This run uses the IHP SG13G2 PDK with a modified .lib file. The gates' delay, capacitance and power values were changed, so the results differ from those of the original IHP SG13G2. The other PDK files (.lef, .gds, wire RC) are unchanged.

`config.mk`:
```
export PLATFORM = ihp-sg13g2
export DESIGN_NAME = plant_safety_ctrl
export DESIGN_NICKNAME = d
export VERILOG_FILES = /design/src/rtl/plant_safety_ctrl.sv
export SDC_FILE = /design/constraint.sdc
export NUM_CORES = 1
export LEC_CHECK = 0
export BUFFER_PORTS_ARGS = -buffer_cell sg13g2_buf_2
export CORE_MARGIN = 20
export CORE_UTILIZATION = 45
export CTS_CLUSTER_SIZE = 7
export DETAILED_ROUTE_END_ITERATION = 7
export LIB_FILES = /design/modified/sg13g2_stdcell_typ_1p20V_25C.lib
export SLEW_MARGIN = 5
export SYNTH_ARGS = -nofsm -noshare
export SYNTH_HDL_FRONTEND = slang
export SYNTH_SLANG_ARGS = --single-unit
```
`constraint.sdc`:
```
create_clock -name clk -period 3.35 [get_ports clk]
set_clock_uncertainty 0.05 [all_clocks]
set_input_delay 0.67 -clock clk [delete_from_list [all_inputs] [get_ports clk]]
set_output_delay 0.67 -clock clk [all_outputs]
set_load 0.01 [all_outputs]
```
`src/rtl/plant_safety_ctrl.sv`:
```
// Supervisory safety controller: conditions the fire/gas sensors and sequences
// the motor and alarm outputs through a latched-alarm state machine.
module plant_safety_ctrl #(
    parameter int TICK_DIV      = 50000,
    parameter int DEB_TICKS     = 20,
    parameter int RESTART_TICKS = 3000
) (
    input  logic       clk,
    input  logic       reset,
    input  logic       fire,
    input  logic       gas_in,
    input  logic       start,
    input  logic       stop,
    input  logic       ack,
    output logic       IN1,
    output logic       IN2,
    output logic       buzzer,
    output logic       led_alarm,
    output logic       led_run,
    output logic [1:0] fault_code,
    output logic [7:0] alarm_count,
    output logic [1:0] state
);

    localparam int TW = (TICK_DIV > 1) ? $clog2(TICK_DIV) : 1;
    localparam int DW = (DEB_TICKS > 0) ? $clog2(DEB_TICKS + 1) : 1;
    localparam int RW = (RESTART_TICKS > 0) ? $clog2(RESTART_TICKS + 1) : 1;

    localparam logic [TW-1:0] TICK_LAST    = TW'(TICK_DIV - 1);
    localparam logic [DW-1:0] DEB_LAST     = DW'(DEB_TICKS - 1);
    localparam logic [RW-1:0] RESTART_LAST = RW'(RESTART_TICKS - 1);

    typedef enum logic [1:0] {
        S_IDLE    = 2'd0,
        S_RUN     = 2'd1,
        S_ALARM   = 2'd2,
        S_RESTART = 2'd3
    } state_t;

    state_t          state_q;
    state_t          state_d;
    logic [TW-1:0]   tick_cnt;
    logic            tick;
    logic [1:0]      raw;
    logic [1:0]      sync_a;
    logic [1:0]      sync_b;
    logic [1:0]      filt;
    logic [DW-1:0]   deb_cnt [2];
    logic            fire_f;
    logic            gas_f;
    logic            fault;
    logic [RW-1:0]   restart_cnt;
    logic            restart_done;
    logic            buzz_q;
    logic            entering_alarm;
    logic            leaving_alarm;
    logic [1:0]      active_faults;
    logic [1:0]      fault_q;
    logic [7:0]      count_q;

    assign tick = (tick_cnt == TICK_LAST);

    always_ff @(posedge clk or negedge reset) begin
        if (!reset) begin
            tick_cnt <= '0;
        end else if (tick) begin
            tick_cnt <= '0;
        end else begin
            tick_cnt <= tick_cnt + 1'b1;
        end
    end

    // Bit 0 is fire, bit 1 is gas; synchroniser flops idle at the inactive level.
    assign raw = {gas_in, fire};

    always_ff @(posedge clk or negedge reset) begin
        if (!reset) begin
            sync_a <= 2'b11;
            sync_b <= 2'b11;
        end else begin
            sync_a <= raw;
            sync_b <= sync_a;
        end
    end

    always_ff @(posedge clk or negedge reset) begin
        if (!reset) begin
            filt <= 2'b11;
            for (int i = 0; i < 2; i++) begin
                deb_cnt[i] <= '0;
            end
        end else if (tick) begin
            for (int i = 0; i < 2; i++) begin
                if (sync_b[i] != filt[i]) begin
                    if (deb_cnt[i] == DEB_LAST) begin
                        filt[i]    <= sync_b[i];
                        deb_cnt[i] <= '0;
                    end else begin
                        deb_cnt[i] <= deb_cnt[i] + 1'b1;
                    end
                end else begin
                    deb_cnt[i] <= '0;
                end
            end
        end
    end

    assign fire_f        = filt[0];
    assign gas_f         = filt[1];
    assign active_faults = {~gas_f, ~fire_f};
    assign fault         = |active_faults;

    always_ff @(posedge clk or negedge reset) begin
        if (!reset) begin
            state_q <= S_IDLE;
        end else begin
            state_q <= state_d;
        end
    end

    // Fault always wins, then stop, then start/ack.
    always_comb begin
        state_d = state_q;
        case (state_q)
            S_IDLE: begin
                if (fault) begin
                    state_d = S_ALARM;
                end else if (start && !stop) begin
                    state_d = S_RUN;
                end
            end
            S_RUN: begin
                if (fault) begin
                    state_d = S_ALARM;
                end else if (stop) begin
                    state_d = S_IDLE;
                end
            end
            S_ALARM: begin
                if (ack && !fault) begin
                    state_d = S_RESTART;
                end
            end
            S_RESTART: begin
                if (fault) begin
                    state_d = S_ALARM;
                end else if (stop) begin
                    state_d = S_IDLE;
                end else if (restart_done) begin
                    state_d = S_RUN;
                end
            end
            default: state_d = S_IDLE;
        endcase
    end

    always_comb begin
        IN1       = 1'b0;
        led_run   = 1'b0;
        led_alarm = 1'b0;
        buzzer    = 1'b0;
        case (state_q)
            S_RUN: begin
                IN1     = 1'b1;
                led_run = 1'b1;
            end
            S_ALARM: begin
                led_alarm = 1'b1;
                buzzer    = buzz_q;
            end
            default: begin
                IN1 = 1'b0;
            end
        endcase
    end

    assign IN2   = 1'b0;
    assign state = state_q;

    // Held at zero outside RESTART so every entry starts a fresh delay.
    always_ff @(posedge clk or negedge reset) begin
        if (!reset) begin
            restart_cnt <= '0;
        end else if (state_q != S_RESTART) begin
            restart_cnt <= '0;
        end else if (tick) begin
            restart_cnt <= restart_cnt + 1'b1;
        end
    end

    assign restart_done = tick && (restart_cnt == RESTART_LAST);

    always_ff @(posedge clk or negedge reset) begin
        if (!reset) begin
            buzz_q <= 1'b0;
        end else if (state_q != S_ALARM) begin
            buzz_q <= 1'b0;
        end else if (tick) begin
            buzz_q <= ~buzz_q;
        end
    end

    assign entering_alarm = (state_d == S_ALARM) && (state_q != S_ALARM);
    assign leaving_alarm  = (state_q == S_ALARM) && (state_d != S_ALARM);

    always_ff @(posedge clk or negedge reset) begin
        if (!reset) begin
            fault_q <= 2'b00;
        end else if (entering_alarm) begin
            fault_q <= active_faults;
        end else if (leaving_alarm) begin
            fault_q <= 2'b00;
        end else if (state_q == S_ALARM) begin
            fault_q <= fault_q | active_faults;
        end
    end

    always_ff @(posedge clk or negedge reset) begin
        if (!reset) begin
            count_q <= 8'd0;
        end else if (entering_alarm && (count_q != 8'hFF)) begin
            count_q <= count_q + 8'd1;
        end
    end

    assign fault_code  = fault_q;
    assign alarm_count = count_q;

endmodule

```
`ihp-sg13g2_excerpts/config.mk`:
```
# Excerpt of ihp-sg13g2/config.mk
# The design's config.mk overrides what is set with ?=.
export DONT_USE_CELLS += \
sg13g2_lgcp_1 \
sg13g2_sighold \
sg13g2_slgcp_1 \
sg13g2_dfrbp_2
export IO_PLACER_V ?= Metal2
export IO_PLACER_H ?= Metal3
export MIN_ROUTING_LAYER    ?= Metal2
export MAX_ROUTING_LAYER    ?= Metal5
```
`ihp-sg13g2_excerpts/tech.lef`:
```
# Excerpt of ihp-sg13g2/lef/sg13g2_tech.lef
LAYER Metal2
  TYPE ROUTING ;
  DIRECTION VERTICAL ;
  PITCH 0.48 ;
  WIDTH 0.20 ;
END Metal2
LAYER Metal3
  TYPE ROUTING ;
  DIRECTION HORIZONTAL ;
  PITCH 0.42 ;
  WIDTH 0.20 ;
END Metal3
LAYER Metal4
  TYPE ROUTING ;
  DIRECTION VERTICAL ;
  PITCH 0.48 ;
  WIDTH 0.20 ;
END Metal4
LAYER Metal5
  TYPE ROUTING ;
  DIRECTION HORIZONTAL ;
  PITCH 0.42 ;
  WIDTH 0.20 ;
END Metal5
# Excerpt of ihp-sg13g2/lef/sg13g2_stdcell.lef
SITE CoreSite
  CLASS CORE ;
  SIZE 0.48 BY 3.78 ;
END CoreSite
```
`ihp-sg13g2_excerpts/setRC.tcl`:
```
# Excerpt of ihp-sg13g2/setRC.tcl
# Resistance in kohm and capacitance in pF, per um of wire. Final timing uses extracted values instead.
set_layer_rc -layer Metal2 -resistance 2.53519E-03 -capacitance 1.69121E-04
set_layer_rc -layer Metal3 -resistance 1.54329E-03 -capacitance 1.82832E-04
set_layer_rc -layer Metal4 -resistance 6.31424E-04 -capacitance 1.66454E-04
set_layer_rc -layer Metal5 -resistance 6.84051E-04 -capacitance 8.57431E-05
set_wire_rc -signal -resistance 2.07259E-03 -capacitance 1.73072E-04
set_wire_rc -clock -resistance 2.48603E-03 -capacitance 1.44812E-04
```
`ihp-sg13g2_excerpts/modified/cells.lib`:
```
/* Modified .lib (not the original IHP SG13G2 values) */
/* Excerpt of the modified library that the flow read. Cells: for some kinds of gate, the type with
   the most total area after synthesis of run 1. It also covers part of the worst setup path after
   layout of run 1. Some of that path's arcs have their delay table, with only the index points near
   the path's slews and loads. Where several tables fit an arc's edges, the slowest sets its delay;
   tables that set no delay on this path are left out. The other tables are samples, cut to their
   first index points. Everything else is left out. */
/* /design/modified/sg13g2_stdcell_typ_1p20V_25C.lib (modified) */
library (sg13g2_stdcell_typ_1p20V_25C) {
  delay_model : table_lookup;
  capacitive_load_unit (1,pf);
  leakage_power_unit : "1pW";
  time_unit : "1ns";
  voltage_unit : "1V";
  input_threshold_pct_fall : 50;
  input_threshold_pct_rise : 50;
  nom_voltage : 1.2;
  output_threshold_pct_fall : 50;
  output_threshold_pct_rise : 50;
  slew_lower_threshold_pct_fall : 20;
  slew_lower_threshold_pct_rise : 20;
  slew_upper_threshold_pct_fall : 80;
  slew_upper_threshold_pct_rise : 80;
  power_lut_template (POWER_7x7ds1) {
    variable_1 : input_transition_time;
    variable_2 : total_output_net_capacitance;
  }
  lu_table_template (TIMING_DELAY_7x7ds1) {
    variable_1 : input_net_transition;
    variable_2 : total_output_net_capacitance;
  }
  power_lut_template (passive_POWER_7x1ds1) {
    variable_1 : input_transition_time;
  }
  cell (sg13g2_a21oi_1) {
    area : 9.072;
    cell_leakage_power : 100.74;
    pin (Y) {
      direction : "output";
      function : "!((A1*A2)+B1)";
      max_capacitance : 0.3;
      timing () {
        related_pin : "A1";
        timing_sense : negative_unate;
        timing_type : combinational;
        cell_rise (TIMING_DELAY_7x7ds1) {
          index_1 ("0.0186, 0.0966");
          index_2 ("0.001, 0.0234, 0.039");
          values ( \
            "0.0788091, 0.300221, 0.451476", \
            "0.122048, 0.354752, 0.50672" \
          );
        }
      }
    }
    pin (A1) {
      direction : "input";
      capacitance : 0.00268239;
      rise_capacitance : 0.00265747;
      fall_capacitance : 0.00270731;
    }
    pin (A2) {
      direction : "input";
      capacitance : 0.00271405;
      rise_capacitance : 0.00275528;
      fall_capacitance : 0.00267281;
    }
    pin (B1) {
      direction : "input";
      capacitance : 0.00256168;
      rise_capacitance : 0.00262443;
      fall_capacitance : 0.00249893;
    }
  }
  cell (sg13g2_and4_1) {
    area : 14.5152;
    cell_leakage_power : 189.886;
    pin (X) {
      direction : "output";
      function : "(A*B*C*D)";
      max_capacitance : 0.3;
      timing () {
        related_pin : "A";
        timing_sense : positive_unate;
        timing_type : combinational;
        cell_rise (TIMING_DELAY_7x7ds1) {
          index_1 ("0.0966, 0.174");
          index_2 ("0.0234, 0.039");
          values ( \
            "0.28654, 0.343854", \
            "0.318648, 0.376343" \
          );
        }
      }
    }
    pin (A) {
      direction : "input";
      capacitance : 0.00244086;
      rise_capacitance : 0.00242709;
      fall_capacitance : 0.00245463;
    }
    pin (B) {
      direction : "input";
      capacitance : 0.00257066;
      rise_capacitance : 0.00260617;
      fall_capacitance : 0.00253515;
    }
    pin (C) {
      direction : "input";
      capacitance : 0.00256593;
      rise_capacitance : 0.00261102;
      fall_capacitance : 0.00252083;
    }
    pin (D) {
      direction : "input";
      capacitance : 0.00257412;
      rise_capacitance : 0.00262894;
      fall_capacitance : 0.0025193;
    }
  }
  cell (sg13g2_buf_1) {
    area : 7.2576;
    pin (X) {
      direction : "output";
      function : "A";
      max_capacitance : 0.3;
      timing () {
        related_pin : "A";
        timing_sense : positive_unate;
        timing_type : combinational;
        cell_rise (TIMING_DELAY_7x7ds1) {
          index_1 ("0.0966, 0.174, 0.3294");
          index_2 ("0.001, 0.0234, 0.039");
          values ( \
            "0.133589, 0.240257, 0.310529", \
            "0.167099, 0.274954, 0.345092", \
            "0.213982, 0.326353, 0.396359" \
          );
        }
      }
    }
    pin (A) {
      direction : "input";
      capacitance : 0.00194652;
      rise_capacitance : 0.00197175;
      fall_capacitance : 0.00192128;
    }
  }
  cell (sg13g2_buf_2) {
    area : 9.072;
    cell_leakage_power : 217.854;
    pin (X) {
      direction : "output";
      function : "A";
      max_capacitance : 0.6;
    }
    pin (A) {
      direction : "input";
      capacitance : 0.00225256;
      rise_capacitance : 0.00229018;
      fall_capacitance : 0.00221495;
    }
  }
  cell (sg13g2_dfrbpq_1) {
    area : 48.9888;
    cell_leakage_power : 678.986;
    pin (Q) {
      direction : "output";
      function : "IQ";
      max_capacitance : 0.3;
      timing () {
        related_pin : "CLK";
        timing_sense : non_unate;
        timing_type : rising_edge;
        cell_rise (TIMING_DELAY_7x7ds1) {
          index_1 ("0.0186, 0.0966");
          index_2 ("0.0234, 0.039");
          values ( \
            "0.279161, 0.333739", \
            "0.327225, 0.381949" \
          );
        }
      }
    }
    pin (CLK) {
      direction : "input";
      capacitance : 0.00276968;
      rise_capacitance : 0.00296935;
      fall_capacitance : 0.00253673;
      internal_power () {
        rise_power (passive_POWER_7x1ds1) {
          index_1 ("0.0186, 0.0966");
          values ( \
            "0.0128143, 0.0123662" \
          );
        }
      }
    }
    pin (D) {
      direction : "input";
      capacitance : 0.00141962;
      rise_capacitance : 0.00140953;
      fall_capacitance : 0.00142972;
    }
    pin (RESET_B) {
      direction : "input";
      capacitance : 0.00508666;
      rise_capacitance : 0.00509659;
      fall_capacitance : 0.00507838;
    }
    ff (IQ,IQN) {
      clear : "RESET_B'";
      clocked_on : "CLK";
      next_state : "D";
    }
  }
  cell (sg13g2_inv_1) {
    area : 5.4432;
    cell_leakage_power : 78.124;
    pin (Y) {
      direction : "output";
      function : "!(A)";
      max_capacitance : 0.3;
      timing () {
        related_pin : "A";
        timing_sense : negative_unate;
        timing_type : combinational;
        cell_rise (TIMING_DELAY_7x7ds1) {
          index_1 ("0.0186, 0.0966, 0.174");
          index_2 ("0.001, 0.0234");
          values ( \
            "0.0403068, 0.166398", \
            "0.0780735, 0.249663", \
            "0.0969402, 0.315619" \
          );
        }
      }
    }
    pin (A) {
      direction : "input";
      capacitance : 0.0030395;
      rise_capacitance : 0.00309435;
      fall_capacitance : 0.00298465;
    }
  }
  cell (sg13g2_mux2_1) {
    area : 18.144;
    cell_leakage_power : 211.852;
    pin (X) {
      direction : "output";
      function : "(!S*A0)+(S*A1)";
      max_capacitance : 0.3;
      timing () {
        related_pin : "S";
        timing_sense : negative_unate;
        timing_type : combinational;
        when : "(A0 * !A1)";
        cell_fall (TIMING_DELAY_7x7ds1) {
          index_1 ("0.0966, 0.174, 0.3294");
          index_2 ("0.001, 0.0234, 0.039");
          values ( \
            "0.335384, 0.464094, 0.53478", \
            "0.376869, 0.505348, 0.576324", \
            "0.436375, 0.565038, 0.635819" \
          );
        }
      }
    }
    pin (A0) {
      direction : "input";
      capacitance : 0.00286397;
      rise_capacitance : 0.0029077;
      fall_capacitance : 0.00282022;
    }
    pin (A1) {
      direction : "input";
      capacitance : 0.00297115;
      rise_capacitance : 0.00301471;
      fall_capacitance : 0.00292759;
    }
    pin (S) {
      direction : "input";
      capacitance : 0.00520182;
      rise_capacitance : 0.00524949;
      fall_capacitance : 0.00515415;
    }
  }
  cell (sg13g2_nand4_1) {
    area : 10.8864;
    cell_leakage_power : 144.683;
    pin (Y) {
      direction : "output";
      function : "!(A*B*C*D)";
      max_capacitance : 0.3;
      timing () {
        related_pin : "B";
        timing_sense : negative_unate;
        timing_type : combinational;
        cell_fall (TIMING_DELAY_7x7ds1) {
          index_1 ("0.0966, 0.174");
          index_2 ("0.0234, 0.039, 0.0648");
          values ( \
            "0.345907, 0.497116, 0.746965", \
            "0.383262, 0.535583, 0.785236" \
          );
        }
      }
    }
    pin (A) {
      direction : "input";
      capacitance : 0.00238295;
      rise_capacitance : 0.00240905;
      fall_capacitance : 0.00235685;
    }
    pin (B) {
      direction : "input";
      capacitance : 0.00249858;
      rise_capacitance : 0.00257879;
      fall_capacitance : 0.00241836;
    }
    pin (C) {
      direction : "input";
      capacitance : 0.00251413;
      rise_capacitance : 0.00260489;
      fall_capacitance : 0.00242337;
    }
    pin (D) {
      direction : "input";
      capacitance : 0.00248945;
      rise_capacitance : 0.00259065;
      fall_capacitance : 0.00238826;
    }
  }
  cell (sg13g2_nor2_1) {
    area : 7.2576;
    cell_leakage_power : 116.922;
    pin (Y) {
      direction : "output";
      function : "!(A+B)";
      max_capacitance : 0.3;
      timing () {
        related_pin : "A";
        timing_sense : negative_unate;
        timing_type : combinational;
        cell_rise (TIMING_DELAY_7x7ds1) {
          index_1 ("0.3294, 0.6408, 1.263");
          index_2 ("0.001, 0.0234, 0.039");
          values ( \
            "0.186526, 0.552349, 0.74569", \
            "0.224083, 0.702371, 0.927812", \
            "0.274196, 0.916061, 1.20248" \
          );
        }
      }
      internal_power () {
        related_pin : "B";
        rise_power (POWER_7x7ds1) {
          index_1 ("0.0186, 0.0966, 0.174");
          index_2 ("0.001, 0.0234, 0.039");
          values ( \
            "0.00225438, 0.00267604, 0.00267857", \
            "0.00217019, 0.00242041, 0.00245625", \
            "0.00232571, 0.00239808, 0.0024173" \
          );
        }
      }
    }
    pin (A) {
      direction : "input";
      capacitance : 0.00243254;
      rise_capacitance : 0.00240974;
      fall_capacitance : 0.00245534;
    }
    pin (B) {
      direction : "input";
      capacitance : 0.00233525;
      rise_capacitance : 0.00239422;
      fall_capacitance : 0.00227627;
    }
  }
  cell (sg13g2_o21ai_1) {
    area : 9.072;
    cell_leakage_power : 200.091;
    pin (Y) {
      direction : "output";
      function : "!((A1+A2)*B1)";
      max_capacitance : 0.3;
      timing () {
        related_pin : "A1";
        timing_sense : negative_unate;
        timing_type : combinational;
        cell_rise (TIMING_DELAY_7x7ds1) {
          index_1 ("0.0186, 0.0966");
          index_2 ("0.001, 0.0234");
          values ( \
            "0.116973, 0.391347", \
            "0.16686, 0.448056" \
          );
        }
      }
    }
    pin (A1) {
      direction : "input";
      capacitance : 0.0034727;
      rise_capacitance : 0.00356811;
      fall_capacitance : 0.00337729;
    }
    pin (A2) {
      direction : "input";
      capacitance : 0.00344082;
      rise_capacitance : 0.00363337;
      fall_capacitance : 0.00324827;
    }
    pin (B1) {
      direction : "input";
      capacitance : 0.00330592;
      rise_capacitance : 0.00339861;
      fall_capacitance : 0.00321323;
    }
  }
  cell (sg13g2_or4_1) {
    area : 14.5152;
    cell_leakage_power : 166.306;
    pin (X) {
      direction : "output";
      function : "(A+B+C+D)";
      max_capacitance : 0.3;
      timing () {
        related_pin : "A";
        timing_sense : positive_unate;
        timing_type : combinational;
        cell_rise (TIMING_DELAY_7x7ds1) {
          index_1 ("0.0186, 0.0966");
          index_2 ("0.001, 0.0234");
          values ( \
            "0.106729, 0.216762", \
            "0.174795, 0.284586" \
          );
        }
      }
    }
    pin (A) {
      direction : "input";
      capacitance : 0.00191501;
      rise_capacitance : 0.00192475;
      fall_capacitance : 0.00190526;
    }
    pin (B) {
      direction : "input";
      capacitance : 0.00184789;
      rise_capacitance : 0.00187387;
      fall_capacitance : 0.00182192;
    }
    pin (C) {
      direction : "input";
      capacitance : 0.00182365;
      rise_capacitance : 0.00186137;
      fall_capacitance : 0.00178593;
    }
    pin (D) {
      direction : "input";
      capacitance : 0.00176289;
      rise_capacitance : 0.00184006;
      fall_capacitance : 0.00168573;
    }
  }
  cell (sg13g2_tielo) {
    area : 7.2576;
    cell_leakage_power : 70.5746;
    pin (L_LO) {
      direction : "output";
      function : "0";
    }
  }
  cell (sg13g2_xnor2_1) {
    area : 14.5152;
    cell_leakage_power : 185.029;
    pin (Y) {
      direction : "output";
      function : "!(A^B)";
      max_capacitance : 0.3;
      timing () {
        related_pin : "A";
        timing_sense : non_unate;
        timing_type : combinational;
        cell_rise (TIMING_DELAY_7x7ds1) {
          index_1 ("0.0186, 0.0966");
          index_2 ("0.001, 0.0234, 0.039");
          values ( \
            "0.108792, 0.37283, 0.552694", \
            "0.163876, 0.437166, 0.617758" \
          );
        }
      }
      internal_power () {
        related_pin : "B";
        rise_power (POWER_7x7ds1) {
          index_1 ("0.0186, 0.0966, 0.174");
          index_2 ("0.001, 0.0234");
          values ( \
            "0.00636373, 0.00633728", \
            "0.00609398, 0.0062201", \
            "0.00609844, 0.00623125" \
          );
        }
      }
    }
    pin (A) {
      direction : "input";
      capacitance : 0.00590288;
      rise_capacitance : 0.00593773;
      fall_capacitance : 0.00586803;
    }
    pin (B) {
      direction : "input";
      capacitance : 0.00534273;
      rise_capacitance : 0.00536509;
      fall_capacitance : 0.00532036;
    }
  }
}
```
(results with the modified .lib)
# Use of the excerpt's cells after synthesis of run 1
# cell_type n area_um2
set synth_cell_usage {}
lappend synth_cell_usage {dfrbpq_1 57 2792.4}
lappend synth_cell_usage {xnor2_1 27 391.9}
lappend synth_cell_usage {nor2_1 30 217.7}
lappend synth_cell_usage {nand4_1 13 141.5}
lappend synth_cell_usage {mux2_1 5 90.7}
lappend synth_cell_usage {a21oi_1 8 72.6}
lappend synth_cell_usage {and4_1 5 72.6}
lappend synth_cell_usage {inv_1 13 70.8}
lappend synth_cell_usage {o21ai_1 5 45.4}
lappend synth_cell_usage {buf_2 4 36.3}
lappend synth_cell_usage {buf_1 4 29.0}
lappend synth_cell_usage {or4_1 2 29.0}
lappend synth_cell_usage {tielo 1 7.3}
lappend synth_cell_usage {{types not in the excerpt (20)} 96 1035.9}
lappend synth_cell_usage {total 270 5033.0}

# Worst setup path after layout of run 1, arc by arc
# Loads are pin plus wire capacitance. Wire resistance can move a delay away from a plain table lookup.
dict set report layout_launch {
  kind {register -> register}
  launch_clk_at_ns 0.5368
}
# cell_type pins edges wire_delay_in_ns input_transition_ns output_load_pF cell_delay_ns
set layout_path_arcs {}
lappend layout_path_arcs {dfrbpq_1 CLK->Q rise->rise 0.0000 0.0540 0.0251 0.3070}
lappend layout_path_arcs {and4_1 A->X rise->rise 0.0001 0.1359 0.0258 0.3117}
lappend layout_path_arcs {nand4_1 B->Y rise->fall 0.0003 0.1553 0.0311 0.4489}
lappend layout_path_arcs {nor2_1 A->Y fall->rise 0.0005 0.4483 0.0059 0.2896}
lappend layout_path_arcs {buf_1 A->X rise->rise 0.0000 0.2324 0.0221 0.2878}
lappend layout_path_arcs {buf_1 A->X rise->rise 0.0001 0.1600 0.0345 0.3182}
lappend layout_path_arcs {mux2_1 S->X rise->fall 0.0004 0.2356 0.0029 0.4115}
dict set report layout_path_end {
  arrival_ns 2.9130
  required_time_ns 3.6818
  path_slack_ns 0.7688
}

(results with the modified .lib)
==> results.yml, run 1 <==
logic_synthesis:
  ys_warn_count: 1
  synthTopCellsByArea: "dfrbpq_1 55%, xnor2_1 7.8%, nor2_1 4.3%"
  netlist_area_sq_um: 5033
  synth.top_cell.area_share_pct: 55.48
  synth_cells: 270
  synth_compound_area_share_pct: 4.467
  synth_nets: 277
  synth_cell_types: 33
  yosysSeqAreaShare_pct: 55.48
  synthSimpleGateAreaFrac_pct: 23.97
  synth_mux_area_share_pct: 1.803
  yosys.area.top_type: "dfrbpq_1"
  synth_comb_area_leader: "simple AND/OR/NAND/NOR gates"
  synth.avg_cell_area_sq_um: 18.64
  synth_ff_type: "dfrbpq_1"
  synthXorXnorAreaFrac_pct: 10.67
  synth-seq-cells: 57
cts:
  cts_tree: "done"
  cts_setup_buffers: 0
  clk_pin_slew_ps: 60
  postCtsHoldBufs: 0
  insertion_delay_ps: 540
  cts-buffers-inserted: 17
  cts.path.max_buffers: 2
  htree_levels: 4
  cts.sinks: 57
  cts-root-buf: "buf_4"
  cts_resized: 0
final_layout:
  fin_util_pct: 52.53
  final_cells: 320
  ff_latch_area_sq_um: 2792
  fill_cells: 616
  nNetsFinal: 322
  antenna_cells: 0
  drive_gt1_share_pct: 14.37
  multi_input_area_sq_um: 2059
  area_growth_syn_to_layout_pct: 12.47
global_route:
  grt_antenna_before_repair: 0
  grt_pass1_wl_um: 11760
  grt_max_degree: 17
  grt_overflow: 0
  gr-usage-all-layers_pct: 4.972
  grt_pass1_vias: 2020
sta:
  drv_fanout: 1
  tns_ps: 0
  fmax_mhz: 387.4
  setup_viol: 0
  slew_violations: 0
  fin_worst_hold_slack_ps: 200.5
  min_period_ps: 2581
  post-route-period-util_pct: 77.05
  rsz0062_at_grt: "no"
  maxSlewHeadroom_pct: 70.04
  finalHoldViolCount: 0
  worst_slack_ps: 768.8
  tightestPinTransition_ps: 751.2
worst_hold_path:
  worstHoldStart: "sync_a[1]"
  hp-class: "flop to flop"
run:
  drv_cap: 0
setup_path:
  crit_fanout: 7
  endpoint_kind: "flop"
  worstSetupStartpoint: "tick_cnt[0]"
  path_class: "flop to flop"
  cp-start-kind: "flop"
  cp.required_ps: 3680
  r2r_start: "tick_cnt[0]"
  cp_data_arrival_time_ps: 2910
route:
  ant_nets: 0
  vias: 1914
  wl_per_cell_um: 22.82
  vias_per_cell: 5.981
  drt_first_iter_violations: 66
  drc: 0
  routed_wl_um: 7303
  firstDrtPassIters: 4
floorplanning:
  dieArea_sq_um: 21250
  taps: 0
  core_area_sq_um: 10780
  fp.dieW_um: 145.8
  ios: 24
  die_y_um: 145.8
  start_util_pct: 46.70
  fp-row-count: 27
place:
  place_congestion: 0.4737
  portBuffers: 22
  pre_cts_slack_ps: 809.9
  hpwl_um: 5436
  place_inst: 296
pwr:
  peakVddDrop_uv: 2280
  leakagePower_nw: 422.1
  powerDensity_nw_per_um2: 303.7
status:
  outcome: "complete, but fails checks"
  violations: "max-fanout violations"
==> critical path, cell delays in order, from the launching register on <==
cell and delay (ps):
dfrbpq_1 310, and4_1 310, nand4_1 450, nor2_1 290, buf_1 290, buf_1 320, mux2_1 410
==> layer usage <==
layer   vias up  track usage, %  wire (um)
Metal1     1068               -          -
Metal2      833           12.25       4026
Metal3       13           8.127       3237
Metal4        0               0         39
Metal5        -               0          0
==> report_power, final <==
part           internal (W)  total [W]  switching [W]
clock              0.000367   0.000555       0.000187
combinational     0.0000316  0.0000799      0.0000483
sequential          0.00107    0.00108      0.0000122
==> cell families (layout without fill, tap and decap cells) <==
family	count (synthesis)	in the layout
simple gates	125	125
flops	57	57
xor+xnor	37	37
buf+inv	23	73
compound gates	22	22
mux	5	5
other cells	1	1
==> layout make-up <==
| class | instances | area share [%] |
|---|---|---|
| flip-flops and latches | 57 | 49.33 |
| tie cells | 1 | 0.1282 |
| clock inverters | 7 | 0.6731 |
| clock buffers | 17 | 6.923 |
| inverters | 13 | 1.250 |
| repair buffers | 36 | 5.321 |
| multi-input cells | 189 | 36.38 |
==> sequential cells by signal, indices dropped and copies added (netlist names) <==
name	count
alarm_count	8
buzz_q	1
deb_cnt	10
fault_code	2
filt	2
restart_cnt	12
state	2
sync_a	2
sync_b	2
tick_cnt	16
==> cell usage after synthesis (all sizes together) (7+ instances only) <==
cell	instances
dfrbpq	57
nand3	11
xnor2	27
inv	13
nand2	17
nand4	13
a21oi	8
buf	10
nor2	31
and2	7
xor2	10
nor4	11
nor3	7
nand2b	8
==> final timing paths <==
path                                to  slack, ps  cells after the start
max                         deb_cnt[5]        770                      6
min                          sync_b[1]        200                      0
min in group asynchronous   deb_cnt[5]        400                      1
max reg2reg                 deb_cnt[5]        770                      6
min reg2reg                  sync_b[1]        200                      0
max in group asynchronous  tick_cnt[5]       1960                      3
==> cells in the final DEF, fill, tap and decap left out, types with 8 or more instances in the layout <==
cell	instances
nand3_1	11
dfrbpq_1	57
nand2b_1	8
buf_1	14
xnor2_1	27
xor2_1	10
buf_2	22
buf_8	16
nand4_1	13
a21oi_1	8
nor2_1	30
inv_1	20
nand2_1	17
==> metrics by stage <==
step | instance area, sq um | total power (W)
finish | 5661 | 0.001719
global route | 5661 | 0.001768
CTS | 5661 | 0.001734
detailed placement | 5231 | 0.001183
global placement | 5231 | 0.001181
floorplan | 5033 | 0.001141
No activity file was read; power rests on OpenSTA's default activity.
==> run 2, diff against run 1 <==
- PLACE_DENSITY: not set -> 0.67
- clock period: 3.35 -> 2.3 ns (I/O delays scaled with it)
(results with the modified .lib)
==> run 2 against run 1 <==
Effect of this change:
- non-clock buffer count is 6 higher
- count of clock-buffer cells in the layout stayed put
- die area unchanged
- the flow still finishes with violations (max-fanout violations)
- routed wire length up 0.55%
- maximum frequency increased by 19%
- first-iteration DRC count unchanged
- final cell count up 1.9%
- largest cell class unchanged
- core utilization increased by 0.99 points
- clock power increased by 46%
==> results.yml, run 2 (synthesis results as in run 1) <==
global_route:
  grt_max_degree: 17
  grt_antenna_before_repair: 0
  gr-usage-all-layers_pct: 5.057
  grt_pass1_wl_um: 12060
  grt_pass1_vias: 2117
  grt_overflow: 0
setup_path:
  worstRegToRegCells: 6
  cp_slowest_cell: "nor4_2"
  path_cells: "and4_1 > nand4_1 > buf_2 > nor4_2 > xnor2_1 > nor2_1"
  critPathMaxStageDelay_ps: 350
  r2r_start: "tick_cnt[0]"
  cp_data_arrival_time_ps: 2490
  crit_fanout: 6
  reg2reg_slack_ps: 130
  r2r_end: "restart_cnt[11]"
  cp-start-kind: "flop"
  cp.required_ps: 2620
  path_class: "flop to flop"
  endpoint_kind: "flop"
cts:
  cts_tree: "done"
  cts-root-buf: "buf_4"
  cts.sinks: 57
  htree_levels: 4
  clk_pin_slew_ps: 60
  insertion_delay_ps: 540
  cts-buffers-inserted: 17
  cts.path.max_buffers: 2
sta:
  drv_fanout: 1
  tightestPinTransition_ps: 422.5
  min_period_ps: 2172
  slew_violations: 0
  post-route-period-util_pct: 94.44
  setup_viol: 0
  fmax_mhz: 460.4
  worst_slack_ps: 128.0
  finalHoldViolCount: 0
  maxSlewHeadroom_pct: 83.15
floorplanning:
  ios: 24
  start_util_pct: 46.70
  core_area_sq_um: 10780
  dieArea_sq_um: 21250
  die_y_um: 145.8
  fp-row-count: 27
  taps: 0
  fp.dieW_um: 145.8
final_layout:
  nNetsFinal: 328
  area_growth_syn_to_layout_pct: 14.60
  antenna_cells: 0
  final_cell_mix: "57 x dfrbpq_1, 30 x nor2_1, 27 x xnor2_1, 27 x buf_2, 19 x inv_1"
  final_common_cell: "dfrbpq_1"
  drive_gt1_share_pct: 17.18
  top_regs: "tick_cnt: 16 flops, restart_cnt: 12 flops, deb_cnt: 10 flops"
  largest_register_ffs: 16
  largest-register: "tick_cnt"
route:
  drc: 0
  ant_nets: 0
  wl_metal4_um: 102
  dr_wl_metal3_um: 3342
  vias_per_cell: 6.202
  drt_first_iter_violations: 66
  wl_per_cell_um: 22.52
  firstDrtPassIters: 4
  top_layer_used: "Metal4"
  wl_metal2_um: 3898
  routed_wl_um: 7343
  vias: 2022
worst_hold_path:
  holdPathStages: 2
  hp-class: "primary input to flop"
  hold_path_end: "sync_a[1]"
  worstHoldStart: "gas_in"
place:
  pre_cts_slack_ps: 136.8
  place_congestion: 0.4840
  hpwl_um: 5352
  portBuffers: 22
pwr:
  peakVddDrop_uv: 2414
  p_total_w: 0.002508
  leakagePower_nw: 417.1
  powerDensity_nw_per_um2: 434.9
run:
  drv_cap: 0
status:
  outcome: "complete, but fails checks"
  violations: "max-fanout violations"
==> run 2: layer usage <==
layer,track usage [%],vias to the layer above
Metal3,8.603,31
Metal2,12.01,913
Metal1,-,1078
Metal5,0,-
Metal4,0,0
==> run 2: how the worst max path moves through the flow <==
stage               slack [ps]  depth (start not counted)        start              end
floorplan                  250                          7  tick_cnt[0]          filt[1]
global placement           190                          6  tick_cnt[0]       deb_cnt[7]
detailed placement         140                          6  tick_cnt[0]       deb_cnt[7]
CTS                         80                          4     state[1]           buzzer
global route               -20                          6  tick_cnt[4]   restart_cnt[8]
finish                     130                          6  tick_cnt[0]  restart_cnt[11]
==> run 2: power by group <==
part / internal [W] / switching, W
combinational: 0.0000482 / 0.0000705
clock: 0.000535 / 0.000276
sequential: 0.00156 / 0.0000171
==> run 2: final cells by class <==
cell class	instances	area (sq um)
inverters	13	72.58
repair buffers	42	362.9
clock buffers	17	391.9
flip-flops and latches	57	2792
tie cells	1	7.258
multi-input cells	189	2103
clock inverters	7	38.10
fillers	599	5010
==> run 2: metrics by stage <==
stage          cells  hold WS (ps)  TNS, ps  instance area (sq um)  util [%]
2_1_floorplan    270         182.9        0                   5033         -
3_3_place_gp     301         185.4        0                   5273     48.92
3_5_place_dp     301         183.8        0                   5273     48.92
4_1_cts          325         20.85        0                   5703     52.91
5_1_grt          326         14.11   -16.18                   5768     53.52
6_report         326         43.62        0                   5768     53.52
==> run 2: worst max-delay path, delay by kind of cell (launching register included) <==
family | cells | cell delay (ps)
buffers and inverters | 1 | 300
AND/OR/NAND/NOR | 4 | 1000
flip-flops | 1 | 310
XOR/XNOR | 1 | 330
==> run 2: timing repair <==
action	4_1_cts	5_1_grt
gates resized for setup	0	7
setup buffers	0	0
endpoints found under the hold margin	0	1
setup endpoints to repair	0	13
hold buffers	0	1
